--- src/rtl/interrupt_request_priority_if.sv ---
// Request/priority bus between control logic (master) and the IRR/priority resolver (slave).
interface interrupt_request_priority_if;
  logic [7:0] interrupt_request_pin;
  logic       level_or_edge_triggered;
  logic [7:0] interrupt_mask;
  logic       special_mask_mode;
  logic [7:0] in_service_register;
  logic       freeze;
  logic [7:0] clear_interrupt_request;
  logic       priority_rotate;
  logic [2:0] priority_rotate_level;
  logic       icw1_write;
  logic [7:0] interrupt_request_register;
  logic [7:0] highest_priority_interrupt;
  logic       interrupt_pending;
  logic [2:0] lowest_priority_level;

  modport master (
    output interrupt_request_pin, level_or_edge_triggered, interrupt_mask,
           special_mask_mode, in_service_register, freeze, clear_interrupt_request,
           priority_rotate, priority_rotate_level, icw1_write,
    input  interrupt_request_register, highest_priority_interrupt,
           interrupt_pending, lowest_priority_level
  );

  modport slave (
    input  interrupt_request_pin, level_or_edge_triggered, interrupt_mask,
           special_mask_mode, in_service_register, freeze, clear_interrupt_request,
           priority_rotate, priority_rotate_level, icw1_write,
    output interrupt_request_register, highest_priority_interrupt,
           interrupt_pending, lowest_priority_level
  );
endinterface

--- src/rtl/interrupt_request_priority.sv ---
// IR pin synchroniser, interrupt request register and rotating priority resolver.
// Pin edge -> IRR in SYNC_STAGES+1 clks; IRR -> granted one-hot in 1 clk (held while frozen).
module interrupt_request_priority #(
  parameter int SYNC_STAGES = 2
) (
  input logic                          clk,
  input logic                          rst_n,
  interrupt_request_priority_if.slave  bus
);

  logic [SYNC_STAGES-1:0][7:0] sync;
  logic [7:0] s;
  logic [7:0] prev;
  logic [7:0] irr;
  logic [7:0] irr_next;
  logic [7:0] hpi;
  logic       pending;
  logic [2:0] lowest;

  assign s = sync[SYNC_STAGES-1];

  always_comb begin
    irr_next = irr;
    for (int i = 0; i < 8; i++) begin
      if (bus.icw1_write || bus.clear_interrupt_request[i])
        irr_next[i] = 1'b0;
      else if (bus.level_or_edge_triggered)
        irr_next[i] = s[i];
      else if (s[i] && !prev[i])
        irr_next[i] = 1'b1;
      else if (!s[i])
        irr_next[i] = 1'b0;
    end
  end

  // Walk levels from highest (lowest+1) to lowest, recording the first hit and its rank.
  logic [7:0] cand;
  logic [7:0] result;
  logic [2:0] start;
  logic [2:0] idx;
  logic [2:0] cand_idx;
  logic [2:0] cand_rank;
  logic [2:0] isr_rank;
  logic       cand_found;
  logic       isr_found;

  always_comb begin
    start      = lowest + 3'd1;
    cand       = irr & ~bus.interrupt_mask;
    if (bus.special_mask_mode)
      cand = cand & ~bus.in_service_register;
    idx        = 3'd0;
    cand_idx   = 3'd0;
    cand_rank  = 3'd0;
    isr_rank   = 3'd0;
    cand_found = 1'b0;
    isr_found  = 1'b0;
    for (int k = 0; k < 8; k++) begin
      idx = start + 3'(k);
      if (!cand_found && cand[idx]) begin
        cand_found = 1'b1;
        cand_idx   = idx;
        cand_rank  = 3'(k);
      end
      if (!isr_found && bus.in_service_register[idx]) begin
        isr_found = 1'b1;
        isr_rank  = 3'(k);
      end
    end
    result = 8'h00;
    if (cand_found && (bus.special_mask_mode || !isr_found || cand_rank < isr_rank))
      result[cand_idx] = 1'b1;
  end

  always_ff @(posedge clk or negedge rst_n) begin
    if (!rst_n) begin
      sync    <= '0;
      prev    <= 8'h00;
      irr     <= 8'h00;
      hpi     <= 8'h00;
      pending <= 1'b0;
      lowest  <= 3'd7;
    end else begin
      sync <= {sync[SYNC_STAGES-2:0], bus.interrupt_request_pin};
      prev <= s;
      irr  <= irr_next;
      if (bus.icw1_write) begin
        hpi     <= 8'h00;
        pending <= 1'b0;
        lowest  <= 3'd7;
      end else begin
        if (!bus.freeze) begin
          hpi     <= result;
          pending <= |result;
        end
        if (bus.priority_rotate)
          lowest <= bus.priority_rotate_level;
      end
    end
  end

  assign bus.interrupt_request_register = irr;
  assign bus.highest_priority_interrupt = hpi;
  assign bus.interrupt_pending          = pending;
  assign bus.lowest_priority_level      = lowest;

endmodule

--- src/flat_wrapper.sv ---
// flat-port wrapper written by rule: the top's interface ports become plain ports
module interrupt_request_priority_flat 
#(
  parameter int SYNC_STAGES = 2
)
  (clk, rst_n, bus_interrupt_request_pin, bus_level_or_edge_triggered, bus_interrupt_mask, bus_special_mask_mode, bus_in_service_register, bus_freeze, bus_clear_interrupt_request, bus_priority_rotate, bus_priority_rotate_level, bus_icw1_write, bus_interrupt_request_register, bus_highest_priority_interrupt, bus_interrupt_pending, bus_lowest_priority_level);
  interrupt_request_priority_if bus_i ();
  input logic clk;
  input logic rst_n;
  input wire logic [$bits(bus_i.interrupt_request_pin)-1:0] bus_interrupt_request_pin;
  input wire logic [$bits(bus_i.level_or_edge_triggered)-1:0] bus_level_or_edge_triggered;
  input wire logic [$bits(bus_i.interrupt_mask)-1:0] bus_interrupt_mask;
  input wire logic [$bits(bus_i.special_mask_mode)-1:0] bus_special_mask_mode;
  input wire logic [$bits(bus_i.in_service_register)-1:0] bus_in_service_register;
  input wire logic [$bits(bus_i.freeze)-1:0] bus_freeze;
  input wire logic [$bits(bus_i.clear_interrupt_request)-1:0] bus_clear_interrupt_request;
  input wire logic [$bits(bus_i.priority_rotate)-1:0] bus_priority_rotate;
  input wire logic [$bits(bus_i.priority_rotate_level)-1:0] bus_priority_rotate_level;
  input wire logic [$bits(bus_i.icw1_write)-1:0] bus_icw1_write;
  output wire logic [$bits(bus_i.interrupt_request_register)-1:0] bus_interrupt_request_register;
  output wire logic [$bits(bus_i.highest_priority_interrupt)-1:0] bus_highest_priority_interrupt;
  output wire logic [$bits(bus_i.interrupt_pending)-1:0] bus_interrupt_pending;
  output wire logic [$bits(bus_i.lowest_priority_level)-1:0] bus_lowest_priority_level;
  assign bus_i.interrupt_request_pin = bus_interrupt_request_pin;
  assign bus_i.level_or_edge_triggered = bus_level_or_edge_triggered;
  assign bus_i.interrupt_mask = bus_interrupt_mask;
  assign bus_i.special_mask_mode = bus_special_mask_mode;
  assign bus_i.in_service_register = bus_in_service_register;
  assign bus_i.freeze = bus_freeze;
  assign bus_i.clear_interrupt_request = bus_clear_interrupt_request;
  assign bus_i.priority_rotate = bus_priority_rotate;
  assign bus_i.priority_rotate_level = bus_priority_rotate_level;
  assign bus_i.icw1_write = bus_icw1_write;
  assign bus_interrupt_request_register = bus_i.interrupt_request_register;
  assign bus_highest_priority_interrupt = bus_i.highest_priority_interrupt;
  assign bus_interrupt_pending = bus_i.interrupt_pending;
  assign bus_lowest_priority_level = bus_i.lowest_priority_level;
  interrupt_request_priority #(.SYNC_STAGES(SYNC_STAGES)) u_core (.clk(clk), .rst_n(rst_n), .bus(bus_i));
endmodule
--- config.mk ---
export PLATFORM = ihp-sg13g2
export DESIGN_NAME = interrupt_request_priority_flat
export DESIGN_NICKNAME = d
export VERILOG_FILES = /design/src/rtl/interrupt_request_priority_if.sv /design/src/rtl/interrupt_request_priority.sv /design/src/flat_wrapper.sv
export SDC_FILE = /design/constraint.sdc
export NUM_CORES = 1
export LEC_CHECK = 0
export BUFFER_PORTS_ARGS = -buffer_cell sg13g2_buf_2
export CAP_MARGIN = 20
export CORE_AREA = 20 20 155 158
export CTS_CLUSTER_DIAMETER = 30
export CTS_CLUSTER_SIZE = 4
export DETAILED_ROUTE_END_ITERATION = 8
export DIE_AREA = 0 0 175 178
export SYNTH_ARGS = -nofsm -noshare
export SYNTH_HDL_FRONTEND = slang
export SYNTH_SLANG_ARGS = --single-unit
export TNS_END_PERCENT = 30
--- constraint.sdc ---
create_clock -name clk -period 2.65 [get_ports clk]
set_input_delay 0.3975 -clock clk [delete_from_list [all_inputs] [get_ports clk]]
set_output_delay 0.3975 -clock clk [all_outputs]
set_load 0.01 [all_outputs]
--- ihp-sg13g2_excerpts/config.mk ---
# From ihp-sg13g2/config.mk (excerpt)
# A value set with ?= is a default, which the design's own settings replace.
export DONT_USE_CELLS += \
sg13g2_lgcp_1 \
sg13g2_sighold \
sg13g2_slgcp_1 \
sg13g2_dfrbp_2
export MIN_ROUTING_LAYER    ?= Metal2
export MAX_ROUTING_LAYER    ?= Metal5
--- ihp-sg13g2_excerpts/tech.lef ---
# From ihp-sg13g2/lef/sg13g2_tech.lef (excerpt)
LAYER Metal2
  TYPE ROUTING ;
  DIRECTION VERTICAL ;
  PITCH 0.48 ;
  WIDTH 0.20 ;
END Metal2
LAYER Metal3
  TYPE ROUTING ;
  DIRECTION HORIZONTAL ;
  PITCH 0.42 ;
  WIDTH 0.20 ;
END Metal3
LAYER Metal4
  TYPE ROUTING ;
  DIRECTION VERTICAL ;
  PITCH 0.48 ;
  WIDTH 0.20 ;
END Metal4
LAYER Metal5
  TYPE ROUTING ;
  DIRECTION HORIZONTAL ;
  PITCH 0.42 ;
  WIDTH 0.20 ;
END Metal5
# From ihp-sg13g2/lef/sg13g2_stdcell.lef (excerpt)
SITE CoreSite
  CLASS CORE ;
  SIZE 0.48 BY 3.78 ;
END CoreSite
--- ihp-sg13g2_excerpts/setRC.tcl ---
# From ihp-sg13g2/setRC.tcl (excerpt)
# Resistance in kohm and capacitance in pF, per um of wire. Final timing uses extracted values instead.
set_layer_rc -layer Metal2 -resistance 2.53519E-03 -capacitance 1.69121E-04
set_layer_rc -layer Metal3 -resistance 1.54329E-03 -capacitance 1.82832E-04
set_layer_rc -layer Metal4 -resistance 6.31424E-04 -capacitance 1.66454E-04
set_layer_rc -layer Metal5 -resistance 6.84051E-04 -capacitance 8.57431E-05
set_wire_rc -signal -resistance 2.07259E-03 -capacitance 1.73072E-04
set_wire_rc -clock -resistance 2.48603E-03 -capacitance 1.44812E-04
--- ihp-sg13g2_excerpts/cells.lib ---
/* An excerpt, not the whole library; the values are those that the flow read. Cells: for some kinds
   of gate, the type with the most instances after synthesis of run 1. It also covers part of the
   worst setup path after synthesis of run 1. Some of that path's arcs have their delay table, in
   full. Everything else is left out. */
/* ihp-sg13g2/lib/sg13g2_stdcell_typ_1p20V_25C.lib */
library (sg13g2_stdcell_typ_1p20V_25C) {
  delay_model : table_lookup;
  capacitive_load_unit (1,pf);
  leakage_power_unit : "1pW";
  time_unit : "1ns";
  voltage_unit : "1V";
  nom_temperature : 25;
  nom_voltage : 1.2;
  operating_conditions (sg13g2_stdcell_typ_1p20V_25C) {
    process : 1;
    temperature : 25;
    voltage : 1.2;
  }
  lu_table_template (TIMING_DELAY_7x7ds1) {
    variable_1 : input_net_transition;
    variable_2 : total_output_net_capacitance;
  }
  cell (sg13g2_and2_1) {
    area : 9.072;
    pin (X) {
      direction : "output";
      function : "(A*B)";
      max_capacitance : 0.3;
      timing () {
        related_pin : "B";
        timing_sense : positive_unate;
        timing_type : combinational;
        cell_fall (TIMING_DELAY_7x7ds1) {
          index_1 ("0.0186, 0.0966, 0.174, 0.3294, 0.6408, 1.263, 2.5074");
          index_2 ("0.001, 0.0234, 0.039, 0.0648, 0.108, 0.18, 0.3");
          values ( \
            "0.0614448, 0.117965, 0.153018, 0.210706, 0.306659, 0.466508, 0.732921", \
            "0.0973659, 0.155017, 0.190214, 0.247848, 0.344, 0.503835, 0.770086", \
            "0.120862, 0.179861, 0.215178, 0.272913, 0.36892, 0.528953, 0.795142", \
            "0.154212, 0.216689, 0.252002, 0.309939, 0.406068, 0.566132, 0.832455", \
            "0.199945, 0.269128, 0.304506, 0.362277, 0.458214, 0.618285, 0.88465", \
            "0.256306, 0.336777, 0.373573, 0.431159, 0.526749, 0.68673, 0.952606", \
            "0.325908, 0.424188, 0.463893, 0.524454, 0.62005, 0.77953, 1.04597" \
          );
        }
      }
    }
    pin (A) {
      direction : "input";
      capacitance : 0.00254256;
      rise_capacitance : 0.00254437;
      fall_capacitance : 0.00254074;
    }
    pin (B) {
      direction : "input";
      capacitance : 0.00253612;
      rise_capacitance : 0.0025895;
      fall_capacitance : 0.00248274;
    }
  }
  cell (sg13g2_dfrbpq_1) {
    area : 48.9888;
    cell_leakage_power : 510.516;
    pin (Q) {
      direction : "output";
      function : "IQ";
      max_capacitance : 0.3;
    }
    pin (CLK) {
      direction : "input";
      capacitance : 0.00276968;
      rise_capacitance : 0.00296935;
      fall_capacitance : 0.00253673;
    }
    pin (D) {
      direction : "input";
      capacitance : 0.00141962;
      rise_capacitance : 0.00140953;
      fall_capacitance : 0.00142972;
    }
    pin (RESET_B) {
      direction : "input";
      capacitance : 0.00508666;
      rise_capacitance : 0.00509659;
      fall_capacitance : 0.00507838;
    }
    ff (IQ,IQN) {
      clear : "RESET_B'";
      clocked_on : "CLK";
      next_state : "D";
    }
  }
  cell (sg13g2_nand2_1) {
    area : 7.2576;
    cell_leakage_power : 81.2456;
    pin (Y) {
      direction : "output";
      function : "!(A*B)";
      max_capacitance : 0.3;
    }
    pin (A) {
      direction : "input";
      capacitance : 0.00288593;
      rise_capacitance : 0.00292764;
      fall_capacitance : 0.00284422;
    }
    pin (B) {
      direction : "input";
      capacitance : 0.00297812;
      rise_capacitance : 0.00309603;
      fall_capacitance : 0.0028602;
    }
  }
  cell (sg13g2_nor2_1) {
    area : 7.2576;
    cell_leakage_power : 82.9235;
    pin (Y) {
      direction : "output";
      function : "!(A+B)";
      max_capacitance : 0.3;
    }
    pin (A) {
      direction : "input";
      capacitance : 0.00304068;
      rise_capacitance : 0.00301218;
      fall_capacitance : 0.00306918;
    }
    pin (B) {
      direction : "input";
      capacitance : 0.00291906;
      rise_capacitance : 0.00299277;
      fall_capacitance : 0.00284534;
    }
  }
  cell (sg13g2_o21ai_1) {
    area : 9.072;
    cell_leakage_power : 126.64;
    pin (Y) {
      direction : "output";
      function : "!((A1+A2)*B1)";
      max_capacitance : 0.3;
      timing () {
        related_pin : "A1";
        timing_sense : negative_unate;
        timing_type : combinational;
        cell_rise (TIMING_DELAY_7x7ds1) {
          index_1 ("0.0186, 0.0966, 0.174, 0.3294, 0.6408, 1.263, 2.5074");
          index_2 ("0.001, 0.0234, 0.039, 0.0648, 0.108, 0.18, 0.3");
          values ( \
            "0.0668415, 0.223627, 0.330984, 0.508018, 0.804765, 1.29807, 2.12143", \
            "0.0953483, 0.256032, 0.363672, 0.540956, 0.837477, 1.33134, 2.15476", \
            "0.113884, 0.283765, 0.391799, 0.569293, 0.86581, 1.36012, 2.18272", \
            "0.14018, 0.334521, 0.447091, 0.626565, 0.923634, 1.41808, 2.24234", \
            "0.177062, 0.419033, 0.545726, 0.737104, 1.04045, 1.5361, 2.35958", \
            "0.230108, 0.545586, 0.69841, 0.92049, 1.25197, 1.76604, 2.59242", \
            "0.311662, 0.729801, 0.929623, 1.20332, 1.59581, 2.17108, 3.04503" \
          );
        }
      }
    }
    pin (A1) {
      direction : "input";
      capacitance : 0.00337155;
      rise_capacitance : 0.00346418;
      fall_capacitance : 0.00327892;
    }
    pin (A2) {
      direction : "input";
      capacitance : 0.0033406;
      rise_capacitance : 0.00352754;
      fall_capacitance : 0.00315366;
    }
    pin (B1) {
      direction : "input";
      capacitance : 0.00320963;
      rise_capacitance : 0.00329962;
      fall_capacitance : 0.00311964;
    }
  }
}
**Use of the excerpt's cells after synthesis of run 1**

Instances and area:

| cell | number | area of all instances (um2) |
|---|---|---|
| dfrbpq_1 | 44 | 2155.5 |
| nand2_1 | 40 | 290.3 |
| o21ai_1 | 27 | 244.9 |
| nor2_1 | 24 | 174.2 |
| and2_1 | 8 | 72.6 |
| other types (29) | 157 | 2398.4 |
| total | 300 | 5335.9 |

**Worst setup path after synthesis of run 1, arc by arc**

No wires, ideal clock.

- Kind: in2reg
- Input arrival: 0.3975 ns

Arcs:

| cell | timing arc | transitions | input transition (ns) | output load (pF) | cell delay (ns) | output arrival (ns) |
|---|---|---|---|---|---|---|
| buf_8 | A to X | rise to rise | 0.0000 | 0.0288 | 0.0577 | 0.4552 |
| nand2_1 | A to Y | rise to fall | 0.0270 | 0.0053 | 0.0512 | 0.5064 |
| and2_1 | B to X | fall to fall | 0.0439 | 0.0111 | 0.0987 | 0.6051 |
| mux4_1 | A3 to X | fall to fall | 0.0450 | 0.0146 | 0.2313 | 0.8364 |
| mux2_2 | A0 to X | fall to fall | 0.0741 | 0.0206 | 0.1788 | 1.0153 |
| nand2b_1 | A_N to Y | fall to fall | 0.0632 | 0.0055 | 0.1004 | 1.1157 |
| o21ai_1 | A1 to Y | fall to rise | 0.0494 | 0.0061 | 0.1141 | 1.2298 |
| a22oi_1 | A1 to Y | rise to fall | 0.0981 | 0.0033 | 0.0873 | 1.3170 |
| o21ai_1 | A1 to Y | fall to rise | 0.0630 | 0.0090 | 0.1395 | 1.4566 |
| nand3b_1 | C to Y | rise to fall | 0.1260 | 0.0130 | 0.1693 | 1.6259 |
| o21ai_1 | A1 to Y | fall to rise | 0.1371 | 0.0014 | 0.1081 | 1.7340 |

- Arrival time: 1.7340 ns
- Data required time: 2.5189 ns
- Slack: 0.7850 ns

==> results of run 1 <==
[state kept, by name, summed over array words and instances (netlist names)]
name                                   flops
u_core.bus.interrupt_request_register      8
u_core.prev                                8
u_core.s                                   8
u_core.sync                                8
u_core.bus.highest_priority_interrupt      8
u_core.bus.lowest_priority_level           3
u_core.bus.interrupt_pending               1
[per-layer routing]
layer | track usage | wire [um] | vias up
Metal2 | 0.113 | 5650 | 1139
Metal5 | 0 | 0 | -
Metal3 | 0.0773 | 4890 | 23
Metal1 | - | - | 1303
Metal4 | 0 | 139 | 0
[metrics by stage]
step	cell area [um^2]	utilization	total power (W)	setup slack [ps]	hold WS, ps
finish	6000	0.337	0.00147	481	198
detailed placement	5840	0.329	0.00120	346	185
global route	6000	0.337	0.00153	265	202
global placement	5840	0.329	0.00120	447	184
floorplan	5340	-	0.00113	785	184
CTS	6000	0.337	0.00148	473	199
[cells in the mapped netlist (2+ instances only)]
library cell,number,area [um^2]
a21oi_1,15,136
a221oi_1,5,72.6
a22oi_1,7,75.9
and2_1,8,72.6
and4_1,2,29.0
buf_1,3,21.8
buf_2,3,27.2
buf_8,3,70.8
dfrbpq_1,44,2160
inv_1,17,92.5
inv_2,2,14.5
mux2_1,18,327
mux4_1,23,876
nand2_1,40,290
nand2b_1,8,72.6
nand3_1,12,109
nor2_1,24,174
nor2b_1,9,81.6
nor3_1,3,27.2
nor4_1,8,87.1
o21ai_1,27,245
or2_1,2,18.1
or3_1,4,50.8
xnor2_1,3,43.5
[worst register-to-register path, stage delays in order (launching register included)]
cell      delay (ps)
dfrbpq_1         240
buf_1            220
buf_2            210
mux2_1           220
mux4_1           200
nor2_1           110
o21ai_1           80
a21oi_1          130
a22oi_1          100
o21ai_1          170
nand3_1          220
o21ai_1          140
[final cells by class]
cell class	instances	area, um^2	area share
clock inverters	4	21.8	0.00363
repair buffers	79	688	0.115
clock buffers	9	131	0.0218
flip-flops and latches	44	2160	0.359
multi-input cells	225	2880	0.481
inverters	20	118	0.0197
[cell families (layout without fill, tap and decap cells)]
logic type      after synthesis  count (layout)
xor+xnor                      4               4
buf+inv                      31             112
simple gates                124             124
compound gates               55              55
mux                          42              42
flops                        44              44
[worst paths after layout]
kind                                                                 start  cells past startpoint                                                    to  slack [ps]
setup reg to reg           u_core.bus.lowest_priority_level[1]$_DFFE_PN1P_                     11  u_core.bus.highest_priority_interrupt[2]$_DFFE_PN0P_         480
hold / removal                                    u_core.sync[7]$_DFF_PN0_                      0                                 u_core.s[7]$_DFF_PN0_         200
setup / recovery           u_core.bus.lowest_priority_level[1]$_DFFE_PN1P_                     11  u_core.bus.highest_priority_interrupt[2]$_DFFE_PN0P_         480
min in group asynchronous                                            rst_n                      1                              u_core.sync[7]$_DFF_PN0_         410
max in group asynchronous                                            rst_n                      4  u_core.bus.interrupt_request_register[6]$_DFFE_PN0P_        1510
hold reg to reg                                   u_core.sync[7]$_DFF_PN0_                      0                                 u_core.s[7]$_DFF_PN0_         200
[report_power, final]
group / total (W) / internal, W / switching, W
registers: 0.000924 / 0.000914 / 0.0000103
clock network: 0.000275 / 0.000129 / 0.000145
logic: 0.000267 / 0.000135 / 0.000132
==> flow_summary.json, run 1 <==
{
  "status": "finished clean",
  "ioPinCount": 62,
  "insertion_delay_ps": 220,
  "period_share": 0.819,
  "taps": 0,
  "grt_pass1_vias": 2564,
  "ir_drop_mv": 1.77,
  "wirelength_um": 10700,
  "synth.area.mux_share": 0.229,
  "yosysUniqueCellTypes": 34,
  "cts_tree": "done",
  "grt_pass1_wl_um": 16700,
  "period_minus_slack_ps": 2170,
  "synthesis.area_mm2": 0.00534,
  "viasPerCell": 6.47,
  "cts_resized": 0,
  "die_w_um": 175,
  "firstDrtPassIters": 4,
  "final_common_cell": "buf_2",
  "post_drt_wl_per_cell_um": 28.0,
  "min_path_type": "reg -> reg",
  "rsz0062_at_grt": "no",
  "clockBufferDepth": 2,
  "gr-total-overflow": 0,
  "drv_fanout": 0,
  "p_leak_nw": 765,
  "hold_violations": 0,
  "initial_core_util": 0.300,
  "avgSynthCellArea_um2": 17.8,
  "drive_gt1_frac": 0.202,
  "critPathKind": "reg -> reg",
  "drt_iter0_markers": 132,
  "synth-compound-area-share": 0.102,
  "cap_violations": 0,
  "cp-end-kind": "flop",
  "cp_common_cell": "o21ai_1",
  "cts_setup_buffers": 0,
  "via_count": 2465,
  "cts-root-buf": "buf_4",
  "ant_nets": 0,
  "nNetsFinal": 421,
  "crit_required_ps": 2730,
  "final_max_slew_viol_count": 0,
  "startpoint_type": "flop",
  "htreeDepth": 3,
  "synthFlopType": "dfrbpq_1",
  "worstPathMaxFanout": 8,
  "dp.cells": 368,
  "worst_slew_pin_slew_ps": 373,
  "grt_start_max_net_pins": 9,
  "area_growth_pct": 12.4,
  "portBuffers": 61,
  "cp_top_family": "compound AO/OA/AOI/OAI gates",
  "synth_cells": 300,
  "cts_buffers": 9,
  "die_height_um": 178,
  "synth_fp_nets": 342,
  "final_cell_mix": "63 x buf_2, 44 x dfrbpq_1, 40 x nand2_1, 27 x o21ai_1, 24 x nor2_1",
  "path_clk_slew_ps": 50,
  "place.gp.congestion": 0.537,
  "fillerInstances": 1152,
  "fp.dieArea_mm2": 0.0312,
  "ys_ff_latch": 44,
  "cts_hold_buf": 0,
  "setup_viol": 0,
  "rows": 35,
  "critPathBufInv": 2,
  "cp_slowest_cell": "dfrbpq_1",
  "core-area_mm2": 0.0178,
  "slowest_delay_ps": 240,
  "cts.sinks": 44,
  "synth_comb_area_leader": "multiplexers",
  "path_cells": "buf_1 > buf_2 > mux2_1 > mux4_1 > nor2_1 > o21ai_1 > a21oi_1 > a22oi_1 > o21ai_1 > nand3_1 > o21ai_1",
  "finalClockSkew_ps": 5.42,
  "dp.final_hpwl_um": 8930,
  "power_density_mw_per_mm2": 244,
  "ys_warn_count": 1,
  "drc": 0,
  "fin_setup_tns_ps": 0,
  "antenna_found_initial": 0,
  "fmax_ghz": 0.461,
  "antenna_cells": 0,
  "cp.arrival_ps": 2250,
  "seq_area_frac_synth": 0.404,
  "synth-xor-area-share": 0.0109,
  "fin_cells": 381,
  "synth_simple_gate_area_frac": 0.199,
  "grtUsageTotal": 0.0466,
  "slew_headroom": 0.851
}
Power figures use the tool's default switching activity.
==> run 2, diff against run 1 <==
- clock period: 2.65 -> 2.25 ns (I/O delays scaled with it)
==> run 2 against run 1 <==
Net effect:
- global-route usage is 0.10 points higher
- clock skew is 1.4 ps lower
- combinational power is 18% higher
- die area stayed put
- largest cell class unchanged
- register-to-register slack worse by 230 ps
- setup slack worse by 230 ps
- largest power group unchanged
- highest routed layer is now Metal5
- clock-buffer cell count stayed put
- sequential power is 18% higher
- utilization is 0.21 points higher
- design area is 0.64% higher
- total power is 18% higher
- critical path type unchanged
- sequential share of layout area is 0.20 points lower
==> flow_summary.json, run 2 (synthesis results as in run 1) <==
{
  "portBuffers": 61,
  "taps": 0,
  "wirelength_um": 10800,
  "path_clk_slew_ps": 50,
  "gr-total-overflow": 0,
  "antenna_found_initial": 0,
  "critPathBufInv": 2,
  "nNetsFinal": 425,
  "slew_headroom": 0.864,
  "fin_setup_tns_ps": 0,
  "setup_viol": 0,
  "final_common_cell": "buf_2",
  "period_share": 0.890,
  "slowest_delay_ps": 250,
  "finalClockSkew_ps": 4.01,
  "drc": 0,
  "viasPerCell": 6.42,
  "cts_buffers": 9,
  "drive_gt1_frac": 0.205,
  "cap_violations": 0,
  "insertion_delay_ps": 220,
  "clockBufferDepth": 2,
  "ioPinCount": 62,
  "final_cell_mix": "63 x buf_2, 43 x dfrbpq_1, 40 x nand2_1, 27 x o21ai_1, 24 x nor2_1",
  "ir_drop_mv": 4.90,
  "fin_area_mm2": 0.00603,
  "finalPower_w": 0.00173,
  "cp_common_cell": "o21ai_1",
  "startpoint_type": "flop",
  "worstPathMaxFanout": 8,
  "worst_slew_pin_slew_ps": 341,
  "hold_ws_ps": 196,
  "fmax_ghz": 0.499,
  "dpl-instance-area_mm2": 0.00588,
  "fp.dieArea_mm2": 0.0312,
  "period_minus_slack_ps": 2000,
  "cp-end-kind": "flop",
  "htreeDepth": 3,
  "cp_slowest_cell": "dfrbpq_2",
  "cts.sinks": 44,
  "critPathKind": "reg -> reg",
  "path_cells": "buf_1 > buf_4 > mux2_1 > mux4_1 > nor2_1 > o21ai_1 > a21oi_1 > a22oi_1 > o21ai_1 > nand3_1 > o21ai_1",
  "grt_pass1_wl_um": 17100,
  "die_height_um": 178,
  "area_growth_pct": 13.1,
  "crit_required_ps": 2340,
  "p_leak_nw": 761,
  "grt_pass1_vias": 2659,
  "core-area_mm2": 0.0178,
  "drt_iter0_markers": 108,
  "final_max_slew_viol_count": 0,
  "ant_nets": 0,
  "status": "finished clean",
  "dp.final_hpwl_um": 9100,
  "min_path_type": "reg -> reg",
  "cp_top_family": "compound AO/OA/AOI/OAI gates",
  "post_drt_wl_per_cell_um": 28.1,
  "cts_tree": "done",
  "power_density_mw_per_mm2": 287,
  "die_w_um": 175,
  "cts_hold_buf": 0,
  "via_count": 2472,
  "initial_core_util": 0.300,
  "ff2ff_setup_slack_ps": 250,
  "antenna_cells": 0,
  "grt_start_max_net_pins": 9,
  "rows": 35,
  "hold_violations": 0,
  "drv_fanout": 0,
  "firstDrtPassIters": 6,
  "cp.arrival_ps": 2090,
  "cts-root-buf": "buf_4",
  "rsz0062_at_grt": "no",
  "grtUsageTotal": 0.0476,
  "place.gp.congestion": 0.533
}
[run 2: power breakdown]
| part | internal, W | switching [W] |
|---|---|---|
| Clock | 0.000152 | 0.000171 |
| Combinational | 0.000160 | 0.000155 |
| Sequential | 0.00108 | 0.0000125 |
[run 2: cell type report]
| type | count | area, um^2 |
|---|---|---|
| Inverter | 20 | 118 |
| Multi-Input combinational cell | 225 | 2880 |
| Fill cell | 1161 | 11700 |
| Timing Repair Buffer | 83 | 724 |
| Clock buffer | 9 | 131 |
| Clock inverter | 4 | 21.8 |
| Sequential cell | 44 | 2160 |
[run 2: worst paths after layout]
check | start | endpoint | depth (start not counted)
worst min-delay path | u_core.sync[2]$_DFF_PN0_ | u_core.s[2]$_DFF_PN0_ | 0
worst max-delay path | u_core.bus.lowest_priority_level[1]$_DFFE_PN1P_ | u_core.bus.highest_priority_interrupt[2]$_DFFE_PN0P_ | 11
worst min register to register | u_core.sync[2]$_DFF_PN0_ | u_core.s[2]$_DFF_PN0_ | 0
max in group asynchronous | rst_n | u_core.bus.highest_priority_interrupt[0]$_DFFE_PN0P_ | 3
worst max register to register | u_core.bus.lowest_priority_level[1]$_DFFE_PN1P_ | u_core.bus.highest_priority_interrupt[2]$_DFFE_PN0P_ | 11
min in group asynchronous | rst_n | u_core.sync[1]$_DFF_PN0_ | 1
[run 2: stage by stage]
step | util | std cells | setup slack [ps]
floorplan | - | 300 | 445
global placement | 0.330 | 372 | 147
detailed placement | 0.330 | 372 | 38.9
CTS | 0.339 | 385 | 122
global route | 0.339 | 385 | 32.5
finish | 0.339 | 385 | 247
[run 2: timing repair]
item,4_1_cts,5_1_grt
setup endpoints to repair,0,8
setup buffers,0,0
resized for setup,0,2
[run 2: layer usage]
metal,vias up,track usage,wire [um]
Metal1,1313,-,-
Metal2,1119,0.118,5660
Metal3,38,0.0778,4970
Metal4,2,0,193
Metal5,-,0,6
==> run 3, diff against run 2 <==
- CORE_AREA: 20 20 155 158 -> 20 20 118 121
- DIE_AREA: 0 0 175 178 -> 0 0 138 141
- PLACE_DENSITY: not set -> 0.81
==> run 3 against run 2 <==
Net effect:
- sequential power about the same
- wire length is 5.2% lower
- highest routed layer is now Metal4
- largest cell class unchanged
- sequential share of layout area decreased by 0.38 points
==> flow_summary.json, run 3 (synthesis results as in run 1) <==
{
  "status": "finished clean",
  "clockBufferDepth": 2,
  "grt_pass1_wl_um": 15900,
  "setup_viol": 0,
  "antenna_cells": 0,
  "period_minus_slack_ps": 2100,
  "initial_core_util": 0.557,
  "critPathKind": "reg -> reg",
  "cp_num_cells": 10,
  "dpl-instance-area_mm2": 0.00591,
  "worstPathMaxFanout": 8,
  "cp.arrival_ps": 2190,
  "die_w_um": 138,
  "final_cell_mix": "65 x buf_2, 44 x dfrbpq_1, 40 x nand2_1, 27 x o21ai_1, 24 x nor2_1",
  "cp-end-kind": "flop",
  "cp_top_family": "compound AO/OA/AOI/OAI gates",
  "drc": 0,
  "cap_violations": 0,
  "drt_iter0_markers": 110,
  "die_height_um": 141,
  "grt_start_max_net_pins": 9,
  "worstRegToRegCells": 10,
  "ff2ff_setup_slack_ps": 150,
  "viasPerCell": 6.42,
  "final_max_slew_viol_count": 0,
  "rows": 26,
  "hold_violations": 0,
  "firstDrtPassIters": 4,
  "gr-total-overflow": 0,
  "drv_fanout": 0,
  "hold_start": "bus_interrupt_request_pin[2]",
  "finalClockSkew_ps": 5.06,
  "path_clk_slew_ps": 40,
  "grtUsageTotal": 0.0728,
  "ir_drop_mv": 1.90,
  "fin_area_mm2": 0.00609,
  "fin_cells": 391,
  "area_growth_pct": 14.2,
  "p_leak_nw": 250,
  "final_common_cell": "buf_2",
  "whs_path_depth": 1,
  "worstReg2RegStart": "u_core.bus.lowest_priority_level[1]$_DFFE_PN1P_",
  "min_path_type": "in -> reg",
  "final_util": 0.636,
  "hold-path-endpoint": "u_core.sync[2]$_DFF_PN0_",
  "rsz0062_at_grt": "no",
  "period_share": 0.932,
  "place.gp.congestion": 0.515,
  "wl_metal4_um": 556,
  "cts.sinks": 44,
  "cp_slowest_cell": "dfrbpq_1",
  "power_density_mw_per_mm2": 285,
  "nNetsFinal": 431,
  "drive_gt1_frac": 0.210,
  "dp.final_hpwl_um": 8300,
  "metal2_length_um": 5870,
  "portBuffers": 61,
  "cts_tree": "done",
  "fmax_ghz": 0.477,
  "path_cells": "buf_4 > inv_2 > mux4_1 > a22oi_1 > and4_1 > o21ai_1 > nand3_1 > a22oi_1 > nand4_1 > o21ai_1",
  "slew_headroom": 0.878,
  "worst_slew_pin_slew_ps": 305,
  "via_count": 2510,
  "wirelength_um": 10300,
  "cts-root-buf": "buf_4",
  "dp.cells": 376,
  "ioPinCount": 62,
  "grt_pass1_vias": 2467,
  "cts_buffers": 9,
  "core-area_mm2": 0.00958,
  "ant_nets": 0,
  "fp.dieArea_mm2": 0.0195,
  "htreeDepth": 3,
  "antenna_found_initial": 0,
  "startpoint_type": "flop",
  "fin_setup_tns_ps": 0,
  "critPathBufInv": 2,
  "slowest_delay_ps": 300,
  "reg2reg_to": "u_core.bus.highest_priority_interrupt[0]$_DFFE_PN0P_",
  "post_drt_wl_per_cell_um": 26.3,
  "dr_wl_metal3_um": 3850,
  "insertion_delay_ps": 230,
  "crit_required_ps": 2340,
  "taps": 0
}
[run 3: routing by layer]
layer	global-route usage	vias to the layer above	part of all wire
Metal3	0.0963	78	0.37
Metal2	0.209	1110	0.57
Metal5	0	-	0
Metal1	-	1322	-
Metal4	0.00221	0	0.054
[run 3: how the worst max path moves through the flow]
stage | startpoint | endpoint | slack, ps
CTS | u_core.bus.lowest_priority_level[1]$_DFFE_PN1P_ | u_core.bus.highest_priority_interrupt[7]$_DFFE_PN0P_ | 140
global placement | bus_special_mask_mode | u_core.bus.highest_priority_interrupt[1]$_DFFE_PN0P_ | 180
floorplan | bus_special_mask_mode | u_core.bus.highest_priority_interrupt[1]$_DFFE_PN0P_ | 440
finish | u_core.bus.lowest_priority_level[1]$_DFFE_PN1P_ | u_core.bus.highest_priority_interrupt[0]$_DFFE_PN0P_ | 150
global route | u_core.bus.lowest_priority_level[1]$_DFFE_PN1P_ | u_core.bus.highest_priority_interrupt[0]$_DFFE_PN0P_ | 20
detailed placement | bus_special_mask_mode | u_core.bus.highest_priority_interrupt[0]$_DFFE_PN0P_ | 90
[run 3: what timing repair did]
item	CTS	global route
endpoints found under the setup margin	0	8
setup buffers	0	2
resized for setup	0	2
hold buffers	0	0
[run 3: power breakdown]
group          internal [W]  switching, W
clock network      0.000152      0.000175
logic              0.000164      0.000155
registers           0.00108     0.0000120
total               0.00139      0.000343
[run 3: per-stage QoR]
stage                     hold slack (ps)  total power, W  setup slack, ps
final                                 191         0.00174              152
after global placement                185         0.00141              178
after global routing                  159         0.00181             22.9
after detailed placement              187         0.00142             86.8
after CTS                             181         0.00174              142
after floorplan                       184         0.00133              445
[run 3: cell type report]
type                    instances  area (um^2)
flip-flops and latches         44         2160
inverters                      20          118
multi-input cells             225         2880
repair buffers                 89          786
fillers                       493         3480
clock buffers                   9          131
clock inverters                 4         21.8
